File: src/rtl/vga_timing_gen.sv
// vga_timing_gen: 640x480@60 raster timing from the 25 MHz pixel clock.
// Drives pixel coordinates and a per-frame game tick to the colour source.
// Blanks the returned colour and aligns it with the delayed hsync/vsync.
// The colour source's returned pixel is registered here, and that register
// is the last stage of the active delay line. The syncs use a full
// PIPE_DELAY-stage shift line, so a pixel's blanking decision reaches the
// pins on the same clock as the sync for the same count.
module vga_timing_gen #(
    parameter int H_ACTIVE   = 640,
    parameter int H_FRONT    = 16,
    parameter int H_SYNC     = 96,
    parameter int H_BACK     = 48,
    parameter int V_ACTIVE   = 480,
    parameter int V_FRONT    = 10,
    parameter int V_SYNC     = 2,
    parameter int V_BACK     = 33,
    parameter int FRAME_DIV  = 6,   // 1..255
    parameter int PIPE_DELAY = 1    // 1..4
) (
    input  logic       vga_clock,
    input  logic       reset,
    input  logic [3:0] r_in,
    input  logic [3:0] g_in,
    input  logic [3:0] b_in,
    output logic [9:0] screenX,
    output logic [8:0] screenY,
    output logic       refresh,
    output logic       active,
    output logic       hsync,
    output logic       vsync,
    output logic [3:0] r,
    output logic [3:0] g,
    output logic [3:0] b
);

    localparam logic [9:0] H_LAST   = 10'(H_ACTIVE + H_FRONT + H_SYNC + H_BACK - 1);
    localparam logic [9:0] V_LAST   = 10'(V_ACTIVE + V_FRONT + V_SYNC + V_BACK - 1);
    localparam logic [9:0] H_VIS    = 10'(H_ACTIVE);
    localparam logic [9:0] V_VIS    = 10'(V_ACTIVE);
    localparam logic [9:0] HS_START = 10'(H_ACTIVE + H_FRONT);
    localparam logic [9:0] HS_END   = 10'(H_ACTIVE + H_FRONT + H_SYNC);
    localparam logic [9:0] VS_START = 10'(V_ACTIVE + V_FRONT);
    localparam logic [9:0] VS_END   = 10'(V_ACTIVE + V_FRONT + V_SYNC);
    localparam logic [7:0] F_LAST   = 8'(FRAME_DIV - 1);

    logic [9:0] r_hcount;
    logic [9:0] r_vcount;
    logic [7:0] r_fcount;

    logic [PIPE_DELAY-1:0] r_hs_sr;
    logic [PIPE_DELAY-1:0] r_vs_sr;

    logic w_h_wrap;
    logic w_v_wrap;
    logic w_active;
    logic w_hs_raw;
    logic w_vs_raw;
    logic w_act_gate;

    assign w_h_wrap = (r_hcount == H_LAST);
    assign w_v_wrap = (r_vcount == V_LAST);
    assign w_active = (r_hcount < H_VIS) && (r_vcount < V_VIS);
    assign w_hs_raw = !((r_hcount >= HS_START) && (r_hcount < HS_END));
    assign w_vs_raw = !((r_vcount >= VS_START) && (r_vcount < VS_END));

    assign screenX = r_hcount;
    // Lines >= 512 alias here, but they are always blanked.
    assign screenY = r_vcount[8:0];
    assign active  = w_active;
    assign hsync   = r_hs_sr[PIPE_DELAY-1];
    assign vsync   = r_vs_sr[PIPE_DELAY-1];

    // Pixel / line / frame counters; frame counter steps on the joint wrap.
    always_ff @(posedge vga_clock) begin
        if (reset) begin
            r_hcount <= '0;
            r_vcount <= '0;
            r_fcount <= '0;
        end else if (w_h_wrap) begin
            r_hcount <= '0;
            if (w_v_wrap) begin
                r_vcount <= '0;
                if (r_fcount == F_LAST)
                    r_fcount <= '0;
                else
                    r_fcount <= r_fcount + 8'd1;
            end else begin
                r_vcount <= r_vcount + 10'd1;
            end
        end else begin
            r_hcount <= r_hcount + 10'd1;
        end
    end

    // Game tick: high through the vertical blanking of every FRAME_DIV-th frame.
    always_ff @(posedge vga_clock) begin
        if (reset)
            refresh <= 1'b0;
        else
            refresh <= (r_vcount >= V_VIS) && (r_fcount == 8'd0);
    end

    // Sync shift lines, idle high.
    always_ff @(posedge vga_clock) begin
        if (reset) begin
            r_hs_sr <= '1;
            r_vs_sr <= '1;
        end else begin
            r_hs_sr[0] <= w_hs_raw;
            r_vs_sr[0] <= w_vs_raw;
            for (int i = 1; i < PIPE_DELAY; i++) begin
                r_hs_sr[i] <= r_hs_sr[i-1];
                r_vs_sr[i] <= r_vs_sr[i-1];
            end
        end
    end

    // Active delay line: PIPE_DELAY-1 stages here, the colour register is the last.
    generate
        if (PIPE_DELAY == 1) begin : g_act_direct
            assign w_act_gate = w_active;
        end else begin : g_act_line
            logic [PIPE_DELAY-2:0] r_act_sr;

            // Shift visibility toward the colour register, idle inactive.
            always_ff @(posedge vga_clock) begin
                if (reset) begin
                    r_act_sr <= '0;
                end else begin
                    r_act_sr[0] <= w_active;
                    for (int i = 1; i < PIPE_DELAY - 1; i++)
                        r_act_sr[i] <= r_act_sr[i-1];
                end
            end

            assign w_act_gate = r_act_sr[PIPE_DELAY-2];
        end
    endgenerate

    // Blanked colour register to the DAC pins.
    always_ff @(posedge vga_clock) begin
        if (reset) begin
            r <= '0;
            g <= '0;
            b <= '0;
        end else begin
            r <= w_act_gate ? r_in : 4'h0;
            g <= w_act_gate ? g_in : 4'h0;
            b <= w_act_gate ? b_in : 4'h0;
        end
    end

endmodule
File: config.mk
export PLATFORM = ihp-sg13g2
export DESIGN_NAME = vga_timing_gen
export DESIGN_NICKNAME = d
export VERILOG_FILES = /design/src/rtl/vga_timing_gen.sv
export SDC_FILE = /design/constraint.sdc
export NUM_CORES = 1
export LEC_CHECK = 0
export ABC_AREA = 1
export BUFFER_PORTS_ARGS = -buffer_cell sg13g2_buf_1
export CAP_MARGIN = 20
export CORE_MARGIN = 20
export CORE_UTILIZATION = 59
export DETAILED_ROUTE_END_ITERATION = 16
export PLACE_DENSITY = 0.85
export SLEW_MARGIN = 30
export SYNTH_ARGS = -nofsm -noshare
export SYNTH_HDL_FRONTEND = slang
export SYNTH_SLANG_ARGS = --single-unit
File: constraint.sdc
create_clock -name vga_clock -period 2.8 [get_ports vga_clock]
set_clock_uncertainty 0.2 [all_clocks]
set_input_delay 0.42 -clock vga_clock [delete_from_list [all_inputs] [get_ports vga_clock]]
set_output_delay 0.42 -clock vga_clock [all_outputs]
set_load 0.05 [all_outputs]
==> results of run 1 <==
## per-layer routing
metal	up-vias	part of all wire [%]
Metal5	-	0
Metal4	0	3.3
Metal2	798	55
Metal1	992	-
Metal3	56	41
## layout make-up
| cell class | instances | area, µm² |
|---|---|---|
| multi-input cells | 165 | 1452 |
| inverters | 33 | 197.8 |
| clock buffers | 9 | 130.6 |
| repair buffers | 54 | 391.9 |
| flip-flops and latches | 43 | 2107 |
| clock inverters | 5 | 27.22 |
| tie cells | 43 | 312.1 |
| fillers | 276 | 1442 |
## sequential cells by signal, indices dropped and copies added (netlist names), 4 cells and up
signal / count
r: 4
r_vcount: 10
b: 4
g: 4
r_fcount: 8
screenX: 10
## logic make-up (layout without fill, tap and decap cells)
logic type,Yosys count,count (layout),synth area share (%)
compound gates,16,16,3.770
xor+xnor,8,8,3.016
buf+inv,45,101,7.399
flops,43,43,54.71
other cells,1,43,0.1885
simple gates,141,141,30.91
## synthesized netlist by cell type (all sizes together), types with 2 or more instances
cell type  instances
dfrbpq            43
a21oi             13
nand2             47
nor3              27
nor4               2
inv               33
nand3             15
o21ai              3
xnor2              8
nand4              7
nor2              27
nor2b             15
buf               12
## how the worst max path moves through the flow
| stage | depth (start not counted) | slack [ns] | end | startpoint |
|---|---|---|---|---|
| 6_report | 5 | 1.03 | active | r_vcount[5] |
| 5_1_grt | 5 | 0.92 | active | r_vcount[6] |
| 4_1_cts | 5 | 1.02 | active | r_vcount[5] |
| 3_5_place_dp | 5 | 1.27 | active | r_vcount[5] |
| 3_3_place_gp | 5 | 1.32 | active | r_vcount[5] |
| 2_1_floorplan | 8 | 1.35 | r_fcount[7] | screenX[0] |
## per-stage QoR
step / total power, µW / hold slack (ns) / utilization [%] / std cells
CTS: 1156 / 0.1139 / 76.20 / 352
finish: 1149 / 0.1121 / 76.20 / 352
global placement: 899.0 / 0.1046 / 73.59 / 338
global route: 1186 / 0.1122 / 76.20 / 352
floorplan: 885.8 / 0.07233 / - / 296
detailed placement: 900.3 / 0.1011 / 73.59 / 338
## power by group through the flow
| stage | clock network [µW] | logic (µW) | registers (µW) |
|---|---|---|---|
| 6_report | 258 | 51.7 | 839 |
| 2_1_floorplan | 0 | 17.8 | 868 |
| 3_5_place_dp | 0 | 51.1 | 849 |
| 3_3_place_gp | 0 | 50.1 | 849 |
| 5_1_grt | 292 | 56.1 | 838 |
| 4_1_cts | 266 | 51.2 | 839 |
==> impl_metrics.toml, run 1 <==
[floorplanning]
taps = 0
die_area_um2 = 14590
rows = 20
io-pin-count = 49
dieWidth_um = 120.8
core_um2 = 6060
start_util_pct = 63.53
die_h_um = 120.8

[clocking]
cts_buffer_depth = 2
cts_setup_buffers = 0
clock_latency_ns = 0.23
clkSinkCount = 43
hold_buffers = 0
numCtsBuffers = 9
root_buffer = "buf_4"
post_cts_resized = 0
cts_tree = "done"
clk_pin_slew_ns = 0.04
htree_num_levels = 3

[placed_design]
placed_area_um2 = 4460
port_buffers = 48
detailed_place_hpwl_mm = 5.620
gp_congestion = 0.5030
pre_cts_ws_ns = 1.274

[timing]
tns_ns = 0
slew_headroom_pct = 90.51
hold_viol = 0
worst_slew_pin_slew_ns = 0.2380
max_freq_mhz = 566.4
setup_violations = 0
final.setup.worst_slack_ns = 1.035
drv_slew = 0
fin_crit_sh_pct = 63.05
drv_fanout = 0
min_period_ns = 1.765
rsz0062_at_grt = "no"

[outcome]
status = "completed"

[worst_setup_path]
crit_required_ns = 2.18
crit_chain = "nand2_1 -> nor3_1 -> nor2_1 -> and3_1 -> buf_1"
r2r-start = "r_vcount[4]"
worst_r2r_endpoint = "r_fcount[0]"
cpPeakStageDelay_ns = 0.25
crit_buf_inv = 1
r2r_cells = 9
critPathKind = "reg2out"
rrSetupSlack_ns = 1.32
cp_max_fo = 7
worstSetupEndpointType = "output pin"
crit_family = "simple AND/OR/NAND/NOR gates"
critPathLaunchType = "flop"
slowest_stage = "dfrbpq_1"
worstPathArrival_ns = 1.15

[layout]
drive_above_1_share_pct = 5.398
antenna_cells = 0
final_cell_mix = "buf_1 (54), nand2_1 (44), dfrbpq_1 (43), tiehi (43), inv_1 (34)"
nets = 363
area_growth_pct = 19.93
fin_area_um2 = 4618
final_common_cell = "buf_1"

[global_routing]
globalRoute.busiestLayer = "Metal2"
grt_overflow = 0
grt_max_degree = 9
use_metal4_pct = 0
use_metal2_pct = 18.48
grt_usage_pct = 6.795
grt_pass1_wl_mm = 10.85
grt_pass1_vias = 1783
antenna_found_initial = 0
metal3_usage_pct = 9.807

[synthesis]
netlist.area_leader.share_pct = 54.71
avgSynthCellArea_um2 = 15.16
synthFlopType = "dfrbpq_1"
post_synth_num_cell_types = 21
yosysTopAreaCell = "dfrbpq_1"
synth-seq-cells = 43
synth_area_um2 = 3850
synth_seq_area_share_pct = 54.71
synth_warnings = 1
synth.area.top_cells = "dfrbpq_1 (55%), nand2_1 (8.3%), nor3_1 (6.1%), nor2_1 (4.9%), inv_1 (4.1%)"
syn_inst = 254

[route]
drt-metal2-wl_mm = 3.817
vias_per_cell = 5.244
wl_metal4_um = 225
wl_metal3_mm = 2.838
ant_nets = 0
via_count = 1846
drt-total-wl_mm = 6.881
drt-pass1-iter-count = 4
wl_per_cell_um = 19.55
drt_iter0_markers = 76
drc = 0

[flow_run]
drv_cap = 0

[power]
comb_power_share_pct = 4.5
p_per_area_nw_per_um2 = 248.8
swShare_pct = 15.37
power_switching_uw = 176.5
seq_power_share_pct = 73.0
ir_worst_vdd_uv = 1689
power.leakage_uw = 0.1079
internal_power_uw = 972.1
pwr-share-clk_pct = 22.5

[min_path]
whs_path_depth = 1
min_to = "screenX[0]"
min_from = "screenX[0]"
min_path_type = "reg2reg"
Note: power is estimated with default switching activity, not from simulation.
==> run 2: changes to the inputs <==
--- a/config.mk
+++ b/config.mk
@@ -9,9 +9,9 @@
 export BUFFER_PORTS_ARGS = -buffer_cell sg13g2_buf_1
 export CAP_MARGIN = 20
 export CORE_MARGIN = 20
-export CORE_UTILIZATION = 59
+export CORE_UTILIZATION = 49
 export DETAILED_ROUTE_END_ITERATION = 16
-export PLACE_DENSITY = 0.85
+export PLACE_DENSITY = 0.75
 export SLEW_MARGIN = 30
 export SYNTH_ARGS = -nofsm -noshare
 export SYNTH_HDL_FRONTEND = slang
==> constraint.sdc (replaced) <==
create_clock -name vga_clock -period 1.43 [get_ports vga_clock]
set_clock_uncertainty 0.2 [all_clocks]
set_input_delay 0.2145 -clock vga_clock [delete_from_list [all_inputs] [get_ports vga_clock]]
set_output_delay 0.2145 -clock vga_clock [all_outputs]
set_load 0.05 [all_outputs]
==> run 2 against run 1 <==
Global-route usage shrank 0.34 points. Largest cell class unchanged. Largest power group unchanged. Clock power grew 110%. Critical endpoint unchanged. Worst hold slack gained 0.0083 ns.
==> impl_metrics.toml, run 2 (synthesis results as in run 1) <==
[global_routing]
grt_pass1_wl_mm = 11.74
grt_pass1_vias = 1916
grt_usage_pct = 6.457
use_metal4_pct = 0
metal3_usage_pct = 9.253
grt_overflow = 0
globalRoute.busiestLayer = "Metal2"
use_metal2_pct = 17.61
grt_max_degree = 9
antenna_found_initial = 0

[route]
wl_metal3_mm = 2.872
wl_per_cell_um = 19.13
drc = 0
drt_iter0_markers = 118
drt-metal2-wl_mm = 4.251
ant_nets = 0
drt-total-wl_mm = 7.402
via_count = 1915
wl_metal4_um = 278
drt-pass1-iter-count = 4
vias_per_cell = 4.948

[layout]
nets = 396
postLayoutCoreUtil_pct = 68.65
drive_above_1_share_pct = 8.786
area_growth_pct = 30.96
final_common_cell = "buf_1"
fillers = 374
antenna_cells = 0
final_cell_mix = "buf_1 (71), nand2_1 (43), tiehi (43)"

[power]
p_total_uw = 2307
power_switching_uw = 365.9
pwr-share-clk_pct = 23.2
ir_worst_vdd_uv = 6078
p_per_area_nw_per_um2 = 457.5
comb_power_share_pct = 5.5
seq_power_share_pct = 71.3
swShare_pct = 15.86
internal_power_uw = 1941
power.leakage_uw = 0.1655

[timing]
hold_viol = 0
rsz0062_at_grt = "yes"
max_freq_mhz = 731.1
min_period_ns = 1.368
drv_fanout = 0
setup_violations = 0
fin_crit_sh_pct = 95.65
slew_headroom_pct = 90.60
drv_slew = 0
worst_slew_pin_slew_ns = 0.2358
whs_ns = 0.1204

[clocking]
numCtsBuffers = 9
clock_latency_ns = 0.23
clk_pin_slew_ns = 0.04
htree_num_levels = 3
cts_tree = "done"
clkSinkCount = 43
cts_buffer_depth = 2
root_buffer = "buf_4"

[floorplanning]
core_um2 = 7345
die_h_um = 128.6
dieWidth_um = 128.6
io-pin-count = 49
rows = 22
die_area_um2 = 16550
start_util_pct = 52.42
taps = 0

[worst_setup_path]
cpPeakStageDelay_ns = 0.23
critPathLaunchType = "flop"
crit_buf_inv = 1
crit_cells = 5
crit_required_ns = 1.02
slowest_stage = "dfrbpq_1"
crit_chain = "nand2_2 -> nor3_2 -> nor2_2 -> and3_1 -> buf_4"
crit_family = "simple AND/OR/NAND/NOR gates"
critPathKind = "reg2out"
worstPathArrival_ns = 0.95
r2r_cells = 7
worstSetupEndpointType = "output pin"
rrSetupSlack_ns = 0.11
cp_max_fo = 4

[min_path]
min_path_type = "reg2reg"
whs_path_depth = 2

[outcome]
status = "completed"

[flow_run]
drv_cap = 0

[placed_design]
port_buffers = 48
detailed_place_hpwl_mm = 5.462
gp_congestion = 0.4899
## run 2: cell count changes in the layout (fill, tap and decap cells not counted), moves of 3 or more
cell	delta
buf_2	+3
dlygate4sd3_1	+13
dfrbpq_2	+5
dfrbpq_1	-5
buf_1	+17
## run 2: final cells by class
class	instances	area, µm²	share of cell area [%]
Clock inverter	5	27.22	0.5398
Timing Repair Buffer	87	769.3	15.26
Inverter	33	199.6	3.958
Clock buffer	11	145.2	2.879
Tie cell	43	312.1	6.189
Sequential cell	43	2116	41.96
Multi-Input combinational cell	165	1473	29.22
## run 2: worst min-delay path, cell delays in order (launching register included)
cell and delay [ns]:
dfrbpq_1 0.19, nand2_1 0.04, a21oi_1 0.06
## run 2: per-stage QoR
| step | setup slack (ns) | cell area (µm²) | TNS [ns] | std cells |
|---|---|---|---|---|
| 6_report | 0.06225 | 5042 | 0 | 387 |
| 5_1_grt | -0.01210 | 5042 | -0.02368 | 387 |
| 4_1_cts | 0.02382 | 4953 | 0 | 377 |
| 3_5_place_dp | 0.06815 | 4551 | 0 | 348 |
| 3_3_place_gp | 0.09767 | 4551 | 0 | 348 |
| 2_1_floorplan | 0.006943 | 4162 | 0 | 296 |
## run 2: power groups by stage
stage	Sequential [µW]	Combinational (µW)	Clock, µW
floorplan	1700	34.7	0
global placement	1660	101	0
detailed placement	1660	102	0
CTS	1640	124	553
global route	1640	139	603
finish	1640	127	536
## run 2: final timing paths
| check | endpoint | from |
|---|---|---|
| max | active | r_vcount[5] |
| min | r_fcount[7] | r_fcount[7] |
| max reg2reg | screenX[8] | screenX[0] |
| min reg2reg | r_fcount[7] | r_fcount[7] |
## run 2: repair_timing
action | 4_1_cts | 5_1_grt
setup buffers | 0 | 10
hold buffers | 13 | 0
setup endpoints to repair | 1 | 14
gates cloned | 0 | 0
hold endpoints to repair | 14 | 0
resized for setup | 4 | 4
pin swaps | 0 | 3
## run 2: layer usage
| metal | part of all wire (%) | up-vias |
|---|---|---|
| Metal1 | - | 1062 |
| Metal4 | 3.8 | 0 |
| Metal3 | 39 | 51 |
| Metal5 | 0 | - |
| Metal2 | 57 | 802 |
==> run 3: changes to the inputs <==
--- a/config.mk
+++ b/config.mk
@@ -9,9 +9,9 @@
 export BUFFER_PORTS_ARGS = -buffer_cell sg13g2_buf_1
 export CAP_MARGIN = 20
 export CORE_MARGIN = 20
-export CORE_UTILIZATION = 49
+export CORE_UTILIZATION = 53
 export DETAILED_ROUTE_END_ITERATION = 16
-export PLACE_DENSITY = 0.75
+export PLACE_DENSITY = 0.77
 export SLEW_MARGIN = 30
 export SYNTH_ARGS = -nofsm -noshare
 export SYNTH_HDL_FRONTEND = slang
==> constraint.sdc (replaced) <==
create_clock -name vga_clock -period 1.35 [get_ports vga_clock]
set_clock_uncertainty 0.2 [all_clocks]
set_input_delay 0.2025 -clock vga_clock [delete_from_list [all_inputs] [get_ports vga_clock]]
set_output_delay 0.2025 -clock vga_clock [all_outputs]
set_load 0.05 [all_outputs]
==> run 3 against run 2 <==
Final cell count increased by 2.6%. Critical path depth is 4 higher. Sequential share of layout area is 1.3 points lower. Core utilization up 8.8 points. Via count rose by 1.9%. Clock power grew 4.7%. Count of clock-buffer cells in the layout is the same. Combinational power grew 7%. Critical path type is now reg2reg. Largest power group unchanged.
==> impl_metrics.toml, run 3 (synthesis results as in run 1) <==
[outcome]
status = "completed"

[route]
vias_per_cell = 4.914
drc = 0
drt_iter0_markers = 116
via_count = 1951
ant_nets = 0
drt-pass1-iter-count = 4
drt-total-wl_mm = 7.492
wl_per_cell_um = 18.87

[timing]
worst_slew_pin_slew_ns = 0.2478
max_freq_mhz = 744.6
hold_viol = 0
drv_slew = 0
drv_fanout = 0
fin_crit_sh_pct = 99.48
rsz0062_at_grt = "yes"
whs_ns = 0.1189
slew_headroom_pct = 90.12
min_period_ns = 1.343
setup_violations = 0

[clocking]
numCtsBuffers = 9
htree_num_levels = 3
clkSinkCount = 43
cts_buffer_depth = 2
clock_latency_ns = 0.23
clk_pin_slew_ns = 0.05
root_buffer = "buf_4"
cts_tree = "done"

[worst_setup_path]
rrSetupSlack_ns = 0.007
cpPeakStageDelay_ns = 0.21
startpoint = "screenX[1]"
cpMostUsedCell = "nor2_2"
crit_required_ns = 1.27
crit_chain = "nand2_2 -> nor2b_2 -> nand3_1 -> nor2_2 -> buf_2 -> buf_8 -> nand4_1 -> nand2_1 -> nor2_2"
critPathKind = "reg2reg"
slowest_stage = "dfrbpq_2"
r2r-start = "screenX[1]"
worstPathArrival_ns = 1.26
cp_max_fo = 7
r2r_cells = 9
worstSetupEndpointType = "flop"
worst_r2r_endpoint = "r_vcount[7]"
critPathLaunchType = "flop"
endpoint = "r_vcount[7]"

[global_routing]
grt_max_degree = 9
globalRoute.busiestLayer = "Metal2"
antenna_found_initial = 0
use_metal4_pct = 0
grt_usage_pct = 6.534
metal3_usage_pct = 9.345
use_metal2_pct = 17.88
grt_pass1_vias = 1907
grt_pass1_wl_mm = 11.37
grt_overflow = 0

[placed_design]
gp_congestion = 0.5015
detailed_place_hpwl_mm = 5.528
port_buffers = 48
placed_area_um2 = 4581

[power]
p_per_area_nw_per_um2 = 466.9
power.leakage_uw = 0.1247
ir_worst_vdd_uv = 4707

[layout]
final_cell_mix = "buf_1 (79), tiehi (43), nand2_1 (35)"
postLayoutCoreUtil_pct = 77.45
antenna_cells = 0
nets = 406
fin_area_um2 = 5224
final_common_cell = "buf_1"
drive_above_1_share_pct = 14.86
area_growth_pct = 35.67

[flow_run]
drv_cap = 0

[floorplanning]
taps = 0
io-pin-count = 49
dieWidth_um = 125.2
die_area_um2 = 15680
die_h_um = 125.2
start_util_pct = 57.09
rows = 21
core_um2 = 6744

[min_path]
min_path_type = "reg2reg"
==> run 3: cell count changes in the layout (fill, tap and decap cells not counted), moves of 2 or more <==
cell	previous run	this run
a21oi_1	13	8
a21oi_2	0	5
buf_1	71	79
buf_8	0	2
dfrbpq_1	38	33
dfrbpq_2	5	10
nand2_1	43	35
nand2_2	4	12
==> run 3: timing repair <==
| action | 4_1_cts | 5_1_grt |
|---|---|---|
| resized for setup | 5 | 27 |
| gates cloned | 0 | 0 |
| endpoints found under the hold margin | 13 | 0 |
| setup buffers | 0 | 16 |
| setup endpoints to repair | 2 | 24 |
| pin swaps | 0 | 8 |
| hold buffers | 13 | 0 |
==> run 3: worst min path at each step <==
| stage | start | to | slack, ns | cells after the start |
|---|---|---|---|---|
| global route | r_vcount[3] | vsync | 0.14 | 1 |
| global placement | screenX[0] | screenX[0] | 0.07 | 1 |
| detailed placement | screenX[0] | screenX[0] | 0.08 | 1 |
| finish | r_vcount[3] | vsync | 0.12 | 1 |
| CTS | screenX[0] | screenX[0] | 0.09 | 1 |
| floorplan | r_vcount[3] | vsync | 0.07 | 1 |
==> run 3: layer usage <==
layer	vias to the layer above	wire, µm
Metal1	1082	-
Metal2	816	4385
Metal3	50	2839
Metal4	3	251
Metal5	-	15
==> run 3: layout make-up <==
type                            instances  area (µm²)
Multi-Input combinational cell        165        1544
Timing Repair Buffer                   97       869.1
Inverter                               33       201.4
Sequential cell                        43        2125
Clock buffer                           11       145.2
Tie cell                               43       312.1
Clock inverter                          5       27.22
Fill cell                             294        1520
==> run 3: worst max-delay path: cells and delay by family (launching register included) <==
family	cells	cell delay, ns
flops	1	0.21
simple gates	7	0.64
buf+inv	2	0.20
==> run 3: power by group <==
group          switching (µW)  total [µW]  internal (µW)
Clock                     288         561            273
Sequential               6.26        1740           1740
Combinational            86.2         136           49.9
Total                     381        2440           2060
==> run 3: through the flow <==
stage | setup slack (ns) | instances | total power [µW] | setup TNS, ns
finish | 0.007058 | 397 | 2439 | 0
global route | -0.06865 | 397 | 2513 | -0.5026
CTS | 0.005960 | 381 | 2448 | 0
detailed placement | 0.01450 | 352 | 1871 | 0
global placement | 0.02808 | 352 | 1869 | 0
floorplan | -0.001253 | 296 | 1840 | -0.007166
